## src/rtl/sdc_pkg.sv

```systemverilog
// rtl/sdc_pkg.sv - shared types and constants for the sdc_alu front end
package sdc_pkg;

  typedef enum logic [4:0] {
    FCN_NOT = 5'd0,
    FCN_OR  = 5'd1,
    FCN_AND = 5'd2,
    FCN_XOR = 5'd3,
    FCN_ADD = 5'd4,
    FCN_SUB = 5'd5
  } alu_fcn_e;

  localparam logic [4:0] FCN_LAST_LEGAL = 5'd5;

  localparam int FLG_CR   = 0;
  localparam int FLG_ZERO = 1;
  localparam int FLG_NEG  = 2;
  localparam int FLG_ERR  = 3;

  typedef enum logic [1:0] {
    IDLE = 2'd0,
    EXEC = 2'd1,
    RESP = 2'd2
  } state_e;

  function automatic logic fcn_is_legal(input logic [4:0] fcn);
    return fcn <= FCN_LAST_LEGAL;
  endfunction

endpackage

```

## src/rtl/sdc_alu_arb_if.sv

```systemverilog
// rtl/sdc_alu_arb_if.sv - request, response and ALU-side signals of sdc_alu_arb
interface sdc_alu_arb_if #(
  parameter int BIT_WIDTH = 32,
  parameter int ERR_CNT_W = 8
);
  logic                 req0_valid;
  logic                 req0_ready;
  logic [4:0]           req0_fcn;
  logic [BIT_WIDTH-1:0] req0_a;
  logic [BIT_WIDTH-1:0] req0_b;

  logic                 req1_valid;
  logic                 req1_ready;
  logic [4:0]           req1_fcn;
  logic [BIT_WIDTH-1:0] req1_a;
  logic [BIT_WIDTH-1:0] req1_b;

  logic                 rsp_valid;
  logic                 rsp_ready;
  logic                 rsp_id;
  logic [BIT_WIDTH-1:0] rsp_data;
  logic [3:0]           rsp_flags;

  logic [BIT_WIDTH-1:0] alu_in1;
  logic [BIT_WIDTH-1:0] alu_in2;
  logic [4:0]           alu_fcn;
  logic [BIT_WIDTH-1:0] alu_out;
  logic                 alu_cr;

  logic [ERR_CNT_W-1:0] err_cnt;

  // The arbiter block itself.
  modport slave (
    input  req0_valid, req0_fcn, req0_a, req0_b,
    input  req1_valid, req1_fcn, req1_a, req1_b,
    input  rsp_ready, alu_out, alu_cr,
    output req0_ready, req1_ready,
    output rsp_valid, rsp_id, rsp_data, rsp_flags,
    output alu_in1, alu_in2, alu_fcn, err_cnt
  );

  // Requesters, response consumer and the attached ALU.
  modport master (
    output req0_valid, req0_fcn, req0_a, req0_b,
    output req1_valid, req1_fcn, req1_a, req1_b,
    output rsp_ready, alu_out, alu_cr,
    input  req0_ready, req1_ready,
    input  rsp_valid, rsp_id, rsp_data, rsp_flags,
    input  alu_in1, alu_in2, alu_fcn, err_cnt
  );
endinterface

```

## src/rtl/sdc_rr_arb2.sv

```systemverilog
// rtl/sdc_rr_arb2.sv - two-way round-robin arbiter with priority pointer
module sdc_rr_arb2 (
  input  logic       clk,
  input  logic       rst,
  input  logic [1:0] valid,
  input  logic       advance,
  output logic [1:0] grant
);
  logic ptr_q;
  logic ptr_d;

  // Lone requester always wins; on contention the pointer picks the port.
  always_comb begin
    grant = valid;
    if (valid == 2'b11) begin
      grant = ptr_q ? 2'b10 : 2'b01;
    end
  end

  // After a grant the other port becomes favoured.
  always_comb begin
    ptr_d = ptr_q;
    if (advance && (grant != 2'b00)) begin
      ptr_d = ~grant[1];
    end
  end

  // Pointer register.
  always_ff @(posedge clk or posedge rst) begin
    if (rst) begin
      ptr_q <= 1'b0;
    end else begin
      ptr_q <= ptr_d;
    end
  end
endmodule

```

## src/rtl/sdc_alu_arb.sv

```systemverilog
// rtl/sdc_alu_arb.sv - round-robin front end and result capture for the shared ALU
module sdc_alu_arb
  import sdc_pkg::*;
#(
  parameter int BIT_WIDTH = 32,
  parameter int ERR_CNT_W = 8
) (
  input logic           clk,
  input logic           rst,
  sdc_alu_arb_if.slave  bus
);
  state_e               state_q, state_d;
  logic                 id_q, id_d;
  logic [BIT_WIDTH-1:0] alu_in1_q, alu_in1_d;
  logic [BIT_WIDTH-1:0] alu_in2_q, alu_in2_d;
  logic [4:0]           alu_fcn_q, alu_fcn_d;
  logic                 rsp_valid_q, rsp_valid_d;
  logic                 rsp_id_q, rsp_id_d;
  logic [BIT_WIDTH-1:0] rsp_data_q, rsp_data_d;
  logic [3:0]           rsp_flags_q, rsp_flags_d;
  logic [ERR_CNT_W-1:0] err_cnt_q, err_cnt_d;

  logic [1:0]           grant;
  logic                 accept;
  logic                 fcn_legal;
  logic [3:0]           cap_flags;

  assign accept = (state_q == IDLE) && (grant != 2'b00);

  sdc_rr_arb2 u_arb (
    .clk     (clk),
    .rst     (rst),
    .valid   ({bus.req1_valid, bus.req0_valid}),
    .advance (accept),
    .grant   (grant)
  );

  assign bus.req0_ready = (state_q == IDLE) && grant[0];
  assign bus.req1_ready = (state_q == IDLE) && grant[1];

  assign bus.alu_in1   = alu_in1_q;
  assign bus.alu_in2   = alu_in2_q;
  assign bus.alu_fcn   = alu_fcn_q;
  assign bus.rsp_valid = rsp_valid_q;
  assign bus.rsp_id    = rsp_id_q;
  assign bus.rsp_data  = rsp_data_q;
  assign bus.rsp_flags = rsp_flags_q;
  assign bus.err_cnt   = err_cnt_q;

  // Status flags derived from the ALU result; zero is computed locally.
  always_comb begin
    fcn_legal = fcn_is_legal(alu_fcn_q);
    cap_flags = 4'b0000;
    if (fcn_legal) begin
      cap_flags[FLG_ZERO] = (bus.alu_out == '0);
      cap_flags[FLG_NEG]  = bus.alu_out[BIT_WIDTH-1];
      cap_flags[FLG_CR]   = bus.alu_cr &&
                            ((alu_fcn_q == FCN_ADD) || (alu_fcn_q == FCN_SUB));
    end else begin
      cap_flags[FLG_ERR]  = 1'b1;
    end
  end

  // Next-state logic: accept in IDLE, capture in EXEC, handshake in RESP.
  always_comb begin
    state_d     = state_q;
    id_d        = id_q;
    alu_in1_d   = alu_in1_q;
    alu_in2_d   = alu_in2_q;
    alu_fcn_d   = alu_fcn_q;
    rsp_valid_d = rsp_valid_q;
    rsp_id_d    = rsp_id_q;
    rsp_data_d  = rsp_data_q;
    rsp_flags_d = rsp_flags_q;
    err_cnt_d   = err_cnt_q;
    case (state_q)
      IDLE: begin
        if (accept) begin
          state_d   = EXEC;
          id_d      = grant[1];
          alu_fcn_d = grant[1] ? bus.req1_fcn : bus.req0_fcn;
          alu_in1_d = grant[1] ? bus.req1_a   : bus.req0_a;
          alu_in2_d = grant[1] ? bus.req1_b   : bus.req0_b;
        end
      end
      EXEC: begin
        state_d     = RESP;
        rsp_valid_d = 1'b1;
        rsp_id_d    = id_q;
        rsp_data_d  = fcn_legal ? bus.alu_out : '0;
        rsp_flags_d = cap_flags;
        if (!fcn_legal && (err_cnt_q != '1)) begin
          err_cnt_d = err_cnt_q + ERR_CNT_W'(1);
        end
      end
      RESP: begin
        if (bus.rsp_ready) begin
          state_d     = IDLE;
          rsp_valid_d = 1'b0;
        end
      end
      default: begin
        state_d     = IDLE;
        rsp_valid_d = 1'b0;
      end
    endcase
  end

  // FSM, operand and response registers.
  always_ff @(posedge clk or posedge rst) begin
    if (rst) begin
      state_q     <= IDLE;
      id_q        <= 1'b0;
      alu_in1_q   <= '0;
      alu_in2_q   <= '0;
      alu_fcn_q   <= '0;
      rsp_valid_q <= 1'b0;
      rsp_id_q    <= 1'b0;
      rsp_data_q  <= '0;
      rsp_flags_q <= '0;
      err_cnt_q   <= '0;
    end else begin
      state_q     <= state_d;
      id_q        <= id_d;
      alu_in1_q   <= alu_in1_d;
      alu_in2_q   <= alu_in2_d;
      alu_fcn_q   <= alu_fcn_d;
      rsp_valid_q <= rsp_valid_d;
      rsp_id_q    <= rsp_id_d;
      rsp_data_q  <= rsp_data_d;
      rsp_flags_q <= rsp_flags_d;
      err_cnt_q   <= err_cnt_d;
    end
  end
endmodule

```

## src/flat_wrapper.sv

```systemverilog
// flat-port wrapper written by rule: the top's interface ports become plain ports
module sdc_alu_arb_flat import sdc_pkg::*;
#(
  parameter int BIT_WIDTH = 32,
  parameter int ERR_CNT_W = 8
)
  (clk, rst, bus_req0_valid, bus_req0_fcn, bus_req0_a, bus_req0_b, bus_req1_valid, bus_req1_fcn, bus_req1_a, bus_req1_b, bus_rsp_ready, bus_alu_out, bus_alu_cr, bus_req0_ready, bus_req1_ready, bus_rsp_valid, bus_rsp_id, bus_rsp_data, bus_rsp_flags, bus_alu_in1, bus_alu_in2, bus_alu_fcn, bus_err_cnt);
  sdc_alu_arb_if #(.BIT_WIDTH(BIT_WIDTH), .ERR_CNT_W(ERR_CNT_W)) bus_i ();
  input logic clk;
  input logic rst;
  input wire logic [$bits(bus_i.req0_valid)-1:0] bus_req0_valid;
  input wire logic [$bits(bus_i.req0_fcn)-1:0] bus_req0_fcn;
  input wire logic [$bits(bus_i.req0_a)-1:0] bus_req0_a;
  input wire logic [$bits(bus_i.req0_b)-1:0] bus_req0_b;
  input wire logic [$bits(bus_i.req1_valid)-1:0] bus_req1_valid;
  input wire logic [$bits(bus_i.req1_fcn)-1:0] bus_req1_fcn;
  input wire logic [$bits(bus_i.req1_a)-1:0] bus_req1_a;
  input wire logic [$bits(bus_i.req1_b)-1:0] bus_req1_b;
  input wire logic [$bits(bus_i.rsp_ready)-1:0] bus_rsp_ready;
  input wire logic [$bits(bus_i.alu_out)-1:0] bus_alu_out;
  input wire logic [$bits(bus_i.alu_cr)-1:0] bus_alu_cr;
  output wire logic [$bits(bus_i.req0_ready)-1:0] bus_req0_ready;
  output wire logic [$bits(bus_i.req1_ready)-1:0] bus_req1_ready;
  output wire logic [$bits(bus_i.rsp_valid)-1:0] bus_rsp_valid;
  output wire logic [$bits(bus_i.rsp_id)-1:0] bus_rsp_id;
  output wire logic [$bits(bus_i.rsp_data)-1:0] bus_rsp_data;
  output wire logic [$bits(bus_i.rsp_flags)-1:0] bus_rsp_flags;
  output wire logic [$bits(bus_i.alu_in1)-1:0] bus_alu_in1;
  output wire logic [$bits(bus_i.alu_in2)-1:0] bus_alu_in2;
  output wire logic [$bits(bus_i.alu_fcn)-1:0] bus_alu_fcn;
  output wire logic [$bits(bus_i.err_cnt)-1:0] bus_err_cnt;
  assign bus_i.req0_valid = bus_req0_valid;
  assign bus_i.req0_fcn = bus_req0_fcn;
  assign bus_i.req0_a = bus_req0_a;
  assign bus_i.req0_b = bus_req0_b;
  assign bus_i.req1_valid = bus_req1_valid;
  assign bus_i.req1_fcn = bus_req1_fcn;
  assign bus_i.req1_a = bus_req1_a;
  assign bus_i.req1_b = bus_req1_b;
  assign bus_i.rsp_ready = bus_rsp_ready;
  assign bus_i.alu_out = bus_alu_out;
  assign bus_i.alu_cr = bus_alu_cr;
  assign bus_req0_ready = bus_i.req0_ready;
  assign bus_req1_ready = bus_i.req1_ready;
  assign bus_rsp_valid = bus_i.rsp_valid;
  assign bus_rsp_id = bus_i.rsp_id;
  assign bus_rsp_data = bus_i.rsp_data;
  assign bus_rsp_flags = bus_i.rsp_flags;
  assign bus_alu_in1 = bus_i.alu_in1;
  assign bus_alu_in2 = bus_i.alu_in2;
  assign bus_alu_fcn = bus_i.alu_fcn;
  assign bus_err_cnt = bus_i.err_cnt;
  sdc_alu_arb #(.BIT_WIDTH(BIT_WIDTH), .ERR_CNT_W(ERR_CNT_W)) u_core (.clk(clk), .rst(rst), .bus(bus_i));
endmodule
```

## config.mk

```make
export PLATFORM = ihp-sg13g2
export DESIGN_NAME = sdc_alu_arb_flat
export DESIGN_NICKNAME = d
export VERILOG_FILES = /design/src/rtl/sdc_pkg.sv /design/src/rtl/sdc_alu_arb_if.sv /design/src/rtl/sdc_rr_arb2.sv /design/src/rtl/sdc_alu_arb.sv /design/src/flat_wrapper.sv
export SDC_FILE = /design/constraint.sdc
export NUM_CORES = 1
export LEC_CHECK = 0
export BUFFER_PORTS_ARGS = -buffer_cell sg13g2_buf_1
export CAP_MARGIN = 25
export CORE_ASPECT_RATIO = 1.25
export CORE_MARGIN = 17
export CORE_UTILIZATION = 40
export CTS_CLUSTER_SIZE = 4
export DETAILED_ROUTE_END_ITERATION = 7
export GPL_TIMING_DRIVEN = 0
export PLACE_DENSITY = 0.72
export SYNTH_ARGS = -nofsm -noshare
export SYNTH_HDL_FRONTEND = slang
export SYNTH_SLANG_ARGS = --single-unit
```

## constraint.sdc

```tcl
create_clock -name clk -period 2.9 [get_ports clk]
set_clock_uncertainty 0.15 [all_clocks]
set_input_delay 0 -clock clk [delete_from_list [all_inputs] [get_ports clk]]
set_output_delay 0 -clock clk [all_outputs]
set_load 0.005 [all_outputs]
```

==> results_dict.tcl, run 1 <==
set metrics [dict create \
    status "finished with violations" \
    violations "fanout limit" \
    antenna_found_initial 0 \
    numCtsBuffers 49 \
    tightest_slew_ns 0.4693 \
    drt_iter0_drc 657 \
    io_pins 293 \
    grtUsageTotal_pct 13.27 \
    endpoint_kind "flip-flop" \
    place_ws_ns 1.179 \
    io_buffers 292 \
    yosys-top-cells-count "118 x dfrbpq_1, 103 x o21ai_1, 102 x inv_1" \
    arrival_ns 2.19 \
    crit_path_max_fanout 8 \
    first_global_vias 6385 \
    synth_top_area_share_pct 63.24 \
    gp_congestion 0.5983 \
    crit_required_ns 2.97 \
    first_pass_iters 5 \
    r2r_end "u_core.bus.alu_in1[26]$_DFFE_PP0P_" \
    ir_drop_mv 9.399 \
    seq_area_mm2 0.005781 \
    wl_per_cell_um 31.80 \
    wl_um 34430 \
    fin_crit_ns 2.121 \
    tap_cells 0 \
    avgSynthCellArea_um2 17.93 \
    slew_headroom_pct 81.28 \
    core_region_area_mm2 0.02243 \
    synthCells 510 \
    hold_class "in -> async" \
    clock-sinks 118 \
    p_total_mw 7.626 \
    yosysTopAreaCell "dfrbpq_1" \
    wl_metal4_um 3612 \
    via_count 6484 \
    final_nets 1251 \
    rsz0062_at_grt "false" \
    whs_ns 0.04901 \
    synth_area_leaders "dfrbpq_1 63%, o21ai_1 10%, a22oi_1 7.8%" \
    fmax_ghz 0.4714 \
    synth_nets 686 \
    slew_violations 0 \
    wl_metal3_um 13810 \
    fp-row-count 44 \
    startpoint "u_core.state_q[0]$_DFFE_PP0P_" \
    stdcell_count 1083 \
    die_h_um 203.0 \
    multi_input_area_mm2 0.002571 \
    antenna_left 0 \
    synthToLayoutAreaGrowth_pct 75.11 \
    fillers 928 \
    worstSkewPairLatency_ns 0.36 \
    grt_pass1_wl_um 50330 \
    die_x_um 169.2 \
    synth.most_common_cell "dfrbpq_1" \
    yosysSeqAreaShare_pct 63.24 \
    powerDensity_mw_per_mm2 476.3 \
    hold_viol 0 \
    drv_fanout 1 \
    ctsResizeCount 0 \
    root_buffer "buf_8" \
    syn_area_mm2 0.009143 \
    fin_crit_sh_pct 73.14 \
    die_area_mm2 0.03436 \
    clk_path_buf_depth 3 \
    diodes 0 \
    start_util_pct 40.76 \
    dp_hpwl_um 20840 \
    r2r_start "u_core.state_q[0]$_DFFE_PP0P_" \
    path_class "reg -> reg" \
    wirelength_metal2_um 16990 \
    layout_setup_ws_ns 0.7789 \
    cts_tree "done" \
    yosys_most_used_dff "dfrbpq_1" \
    grt_max_degree 17 \
    r2r_cells 9 \
    max-cap-violations 0 \
    r2r_setup_slack_ns 0.78 \
    viasPerCell 5.987 \
    yosys_warnings 1 \
    clk_pin_slew_ns 0.02 \
    synthDistinctLibCells 24 \
    p_leak_nw 569.6 \
    htree_levels 5 \
    dp_cells 850 \
    ys_ff_latch 118 \
    gr-total-overflow 0 \
    drive_gt1_share_pct 5.171 \
    cp-start-kind "flip-flop" \
    setup_violations 0 \
    route.detailed.drc 0 \
]
==> cell usage in the layout, fill, tap and decap left out, types with 4 or more instances in the layout <==
| master | netlist | routed |
|---|---|---|
| dlygate4sd3_1 | 0 | 174 |
| a21o_1 | 4 | 4 |
| inv_1 | 102 | 112 |
| a22oi_1 | 66 | 66 |
| buf_8 | 0 | 33 |
| buf_2 | 6 | 6 |
| buf_1 | 25 | 365 |
| dfrbpq_1 | 118 | 118 |
| nand2_1 | 37 | 37 |
| mux2_1 | 8 | 8 |
| buf_16 | 0 | 16 |
| nand2b_1 | 6 | 6 |
| nand4_1 | 4 | 4 |
| nor4_1 | 8 | 8 |
| xnor2_1 | 5 | 5 |
| o21ai_1 | 103 | 103 |
==> power by group <==
part	internal, mW	switching (mW)
registers	3.11	0.231
logic	0.974	1.01
clock network	1.64	0.654
total	5.73	1.90
==> sequential cells by signal (all words and copies together) (netlist names) <==
name	flops
u_core.state_q	2
u_core.bus.alu_fcn	5
u_core.bus.err_cnt	8
u_core.bus.alu_in1	32
u_core.bus.alu_in2	32
u_core.bus.rsp_valid	1
u_core.id_q	1
u_core.u_arb.ptr_q	1
u_core.bus.rsp_id	1
u_core.bus.rsp_flags	4
u_core.bus.rsp_data	31
==> metal layers <==
metal / share of wire, % / up-vias / GRT usage (%)
Metal5: 0.061 / - / 0
Metal4: 10 / 6 / 1.894
Metal3: 40 / 443 / 18.40
Metal2: 49 / 3072 / 34.73
Metal1: - / 2963 / -
==> kinds of logic after synthesis <==
kind of cell | count (synthesis) | synth area share, %
simple gates | 70 | 6.690
buf+inv | 133 | 8.655
mux | 8 | 1.588
flops | 118 | 63.24
xor+xnor | 6 | 0.9528
compound gates | 175 | 18.87
==> layout make-up <==
class | count | area share (%)
Sequential cell | 118 | 36.11
Timing Repair Buffer | 514 | 33.16
Multi-Input combinational cell | 259 | 16.06
Clock buffer | 49 | 9.395
Inverter | 102 | 3.468
Buffer | 31 | 1.473
Clock inverter | 10 | 0.3400
==> worst max-delay path by stage <==
stage                                              end  slack [ns]  cells past startpoint
finish              u_core.bus.alu_in1[26]$_DFFE_PP0P_        0.78                      9
global route        u_core.bus.alu_in1[20]$_DFFE_PP0P_        0.62                      9
CTS                  u_core.bus.alu_in1[8]$_DFFE_PP0P_        0.81                     10
detailed placement   u_core.bus.alu_in1[8]$_DFFE_PP0P_        1.18                      9
global placement     u_core.bus.alu_in1[2]$_DFFE_PP0P_       -0.29                      2
floorplan            u_core.bus.alu_fcn[0]$_DFFE_PP0P_        0.52                      1
==> repair_timing <==
action | CTS | global route
endpoints found under the hold margin | 107 | 0
hold buffers | 174 | 0
setup buffers | 0 | 0
==> worst max-delay path, stage by stage, from the launching register on <==
cell	delay (ns)
dfrbpq_1	0.22
or2_1	0.15
nor3_2	0.21
buf_2	0.16
buf_1	0.20
buf_2	0.14
buf_1	0.17
a22oi_1	0.11
dlygate4sd3_1	0.41
o21ai_1	0.05
==> metrics by stage <==
stage | util [%] | TNS (ns) | instance area, µm²
floorplan | - | 0 | 9143
global placement | 50.20 | -31.48 | 11260
detailed placement | 51.76 | 0 | 11610
CTS | 71.37 | 0 | 16010
global route | 71.37 | 0 | 16010
finish | 71.37 | 0 | 16010
No activity file was read; power rests on OpenSTA's default activity.
==> inputs of run 2 (changes only) <==
Settings changed: ABC_AREA from default to 1, PLACE_DENSITY 0.72 to 0.71.
Clock period 2.9 ns to 2.2 ns, I/O delays scaled along.
==> results_dict.tcl, run 2 <==
set metrics [dict create \
    fin_crit_sh_pct 93.35 \
    path_class "reg -> reg" \
    slew_violations 0 \
    synth.most_common_cell "dfrbpq_1" \
    antenna_found_initial 0 \
    cts_tree "done" \
    die_x_um 171.9 \
    r2r_start "u_core.state_q[0]$_DFFE_PP0P_" \
    yosysSeqAreaShare_pct 60.77 \
    fp-row-count 45 \
    avgSynthCellArea_um2 16.84 \
    yosys-top-cells-count "118 x dfrbpq_1, 108 x o21ai_1, 94 x inv_1" \
    max-cap-violations 0 \
    drt_iter0_drc 510 \
    tightest_slew_ns 0.2443 \
    arrival_ns 2.10 \
    synth_nets 741 \
    yosysTopAreaCell "dfrbpq_1" \
    die_h_um 206.4 \
    first_pass_iters 4 \
    root_buffer "buf_8" \
    io_buffers 292 \
    status "finished with violations" \
    antenna_left 0 \
    final_nets 1314 \
    slew_headroom_pct 90.26 \
    setup_violations 0 \
    timing.setup.tns_ns 0 \
    rsz0062_at_grt "false" \
    syn_area_mm2 0.009515 \
    synth_top_area_share_pct 60.77 \
    cp-start-kind "flip-flop" \
    gp_congestion 0.6378 \
    wl_per_cell_um 30.23 \
    die_area_mm2 0.03550 \
    hold_viol 1 \
    fillers 954 \
    ir_drop_mv 7.611 \
    grt_pass1_wl_um 51420 \
    clk_pin_slew_ns 0.02 \
    fin_crit_ns 2.054 \
    powerDensity_mw_per_mm2 638.1 \
    hold_class "in -> reg" \
    synthDistinctLibCells 23 \
    endpoint_kind "flip-flop" \
    crit_path_max_fanout 8 \
    drv_fanout 1 \
    numCtsBuffers 49 \
    drive_gt1_share_pct 6.719 \
    route.detailed.drc 0 \
    yosys_most_used_dff "dfrbpq_1" \
    gr-total-overflow 0 \
    diodes 0 \
    io_pins 293 \
    p_total_mw 10.51 \
    crit_required_ns 2.25 \
    grtUsageTotal_pct 12.98 \
    worstSkewPairLatency_ns 0.35 \
    yosys_warnings 1 \
    r2r_end "u_core.bus.alu_in1[10]$_DFFE_PP0P_" \
    ys_ff_latch 118 \
    start_util_pct 40.75 \
    fmax_ghz 0.4869 \
    synthCells 565 \
    core_region_area_mm2 0.02335 \
    hold_depth 7 \
    dp_hpwl_um 21660 \
    clock-sinks 118 \
    whs_ns -0.005225 \
    clk_path_buf_depth 3 \
    r2r_setup_slack_ns 0.15 \
    wl_um 34650 \
    viasPerCell 5.865 \
    synth_area_leaders "dfrbpq_1 61%, o21ai_1 10%, a22oi_1 7.5%" \
    min_to "u_core.id_q$_DFFE_PP0P_" \
    violations "hold timing, fanout limit" \
    fin_util_pct 70.51 \
    grt_max_degree 17 \
    p_leak_nw 608.6 \
    via_count 6721 \
    r2r_cells 11 \
    htree_levels 5 \
    tap_cells 0 \
    layout.cells.most_common_list "361 x buf_1, 175 x dlygate4sd3_1, 118 x dfrbpq_1" \
    first_global_vias 6715 \
    final_common_cell "buf_1" \
    synthToLayoutAreaGrowth_pct 73.06 \
    hp-start "bus_req1_valid" \
]
[run 2: final cells by class]
class	instances	area (µm²)	share of cell area, %
sequential	118	5781	35.11
buffer	38	353.8	2.149
multi-input combinational	315	2869	17.42
timing repair buffer	522	5391	32.74
inverter	94	513.5	3.118
clock buffer	49	1504	9.135
clock inverter	10	54.43	0.3306
[run 2: worst max-delay path by stage]
stage                                         startpoint                                 end  slack, ns  depth (start not counted)
after CTS                  u_core.state_q[0]$_DFFE_PP0P_  u_core.bus.alu_in2[18]$_DFFE_PP0P_       0.05                         12
after global placement                               rst  u_core.bus.alu_in1[11]$_DFFE_PP0P_       0.31                          2
after global routing       u_core.state_q[0]$_DFFE_PP0P_  u_core.bus.alu_in1[10]$_DFFE_PP0P_       0.03                         11
after detailed placement  u_core.u_arb.ptr_q$_DFFE_PP0P_  u_core.bus.alu_in2[22]$_DFFE_PP0P_       0.38                         11
after floorplan                                      rst   u_core.bus.alu_fcn[0]$_DFFE_PP0P_       0.81                          1
final                      u_core.state_q[0]$_DFFE_PP0P_  u_core.bus.alu_in1[10]$_DFFE_PP0P_       0.15                         11
[run 2: timing repair]
action	in CTS	in global routing
hold buffers	175	0
hold endpoints to repair	107	0
setup buffers	0	2
setup endpoints to repair	0	49
resized for setup	0	8
[run 2: report_power, final]
part / total (mW) / switching [mW] / internal, mW
clock network: 3.01 / 0.848 / 2.16
registers: 4.59 / 0.340 / 4.25
logic: 2.90 / 1.53 / 1.37
total: 10.5 / 2.72 / 7.78
[run 2: kinds of logic after synthesis]
| group | Yosys count | synth area share (%) |
|---|---|---|
| compound gates | 182 | 18.69 |
| xor+xnor | 3 | 0.4578 |
| buf+inv | 132 | 9.098 |
| flops | 118 | 60.77 |
| simple gates | 130 | 10.99 |
[run 2: stage by stage]
stage | cell area [µm²] | instances | hold slack (ns) | setup WS, ns
floorplan | 9517 | 565 | -0.04688 | 0.8075
global placement | 11640 | 857 | 0.02956 | 0.3076
detailed placement | 12020 | 910 | 0.03084 | 0.3820
CTS | 16440 | 1144 | 0.01674 | 0.05266
global route | 16470 | 1146 | 0.001793 | 0.02938
finish | 16470 | 1146 | -0.005225 | 0.1464
[run 2: per-layer routing]
metal / up-vias / part of all wire (%) / global-route usage, % / wire length, µm
Metal1: 3142 / - / - / -
Metal2: 3137 / 50 / 33.81 / 17480
Metal3: 427 / 41 / 18.67 / 14230
Metal4: 15 / 8.3 / 1.106 / 2870
Metal5: - / 0.19 / 0 / 67
[run 2: worst max-delay path: stages (launching register included)]
cell	delay, ns
dfrbpq_1	0.18
nor2_1	0.13
inv_1	0.06
nor2_1	0.06
buf_2	0.13
buf_4	0.12
buf_1	0.17
buf_1	0.15
buf_2	0.14
a22oi_1	0.10
dlygate4sd3_1	0.43
o21ai_1	0.08
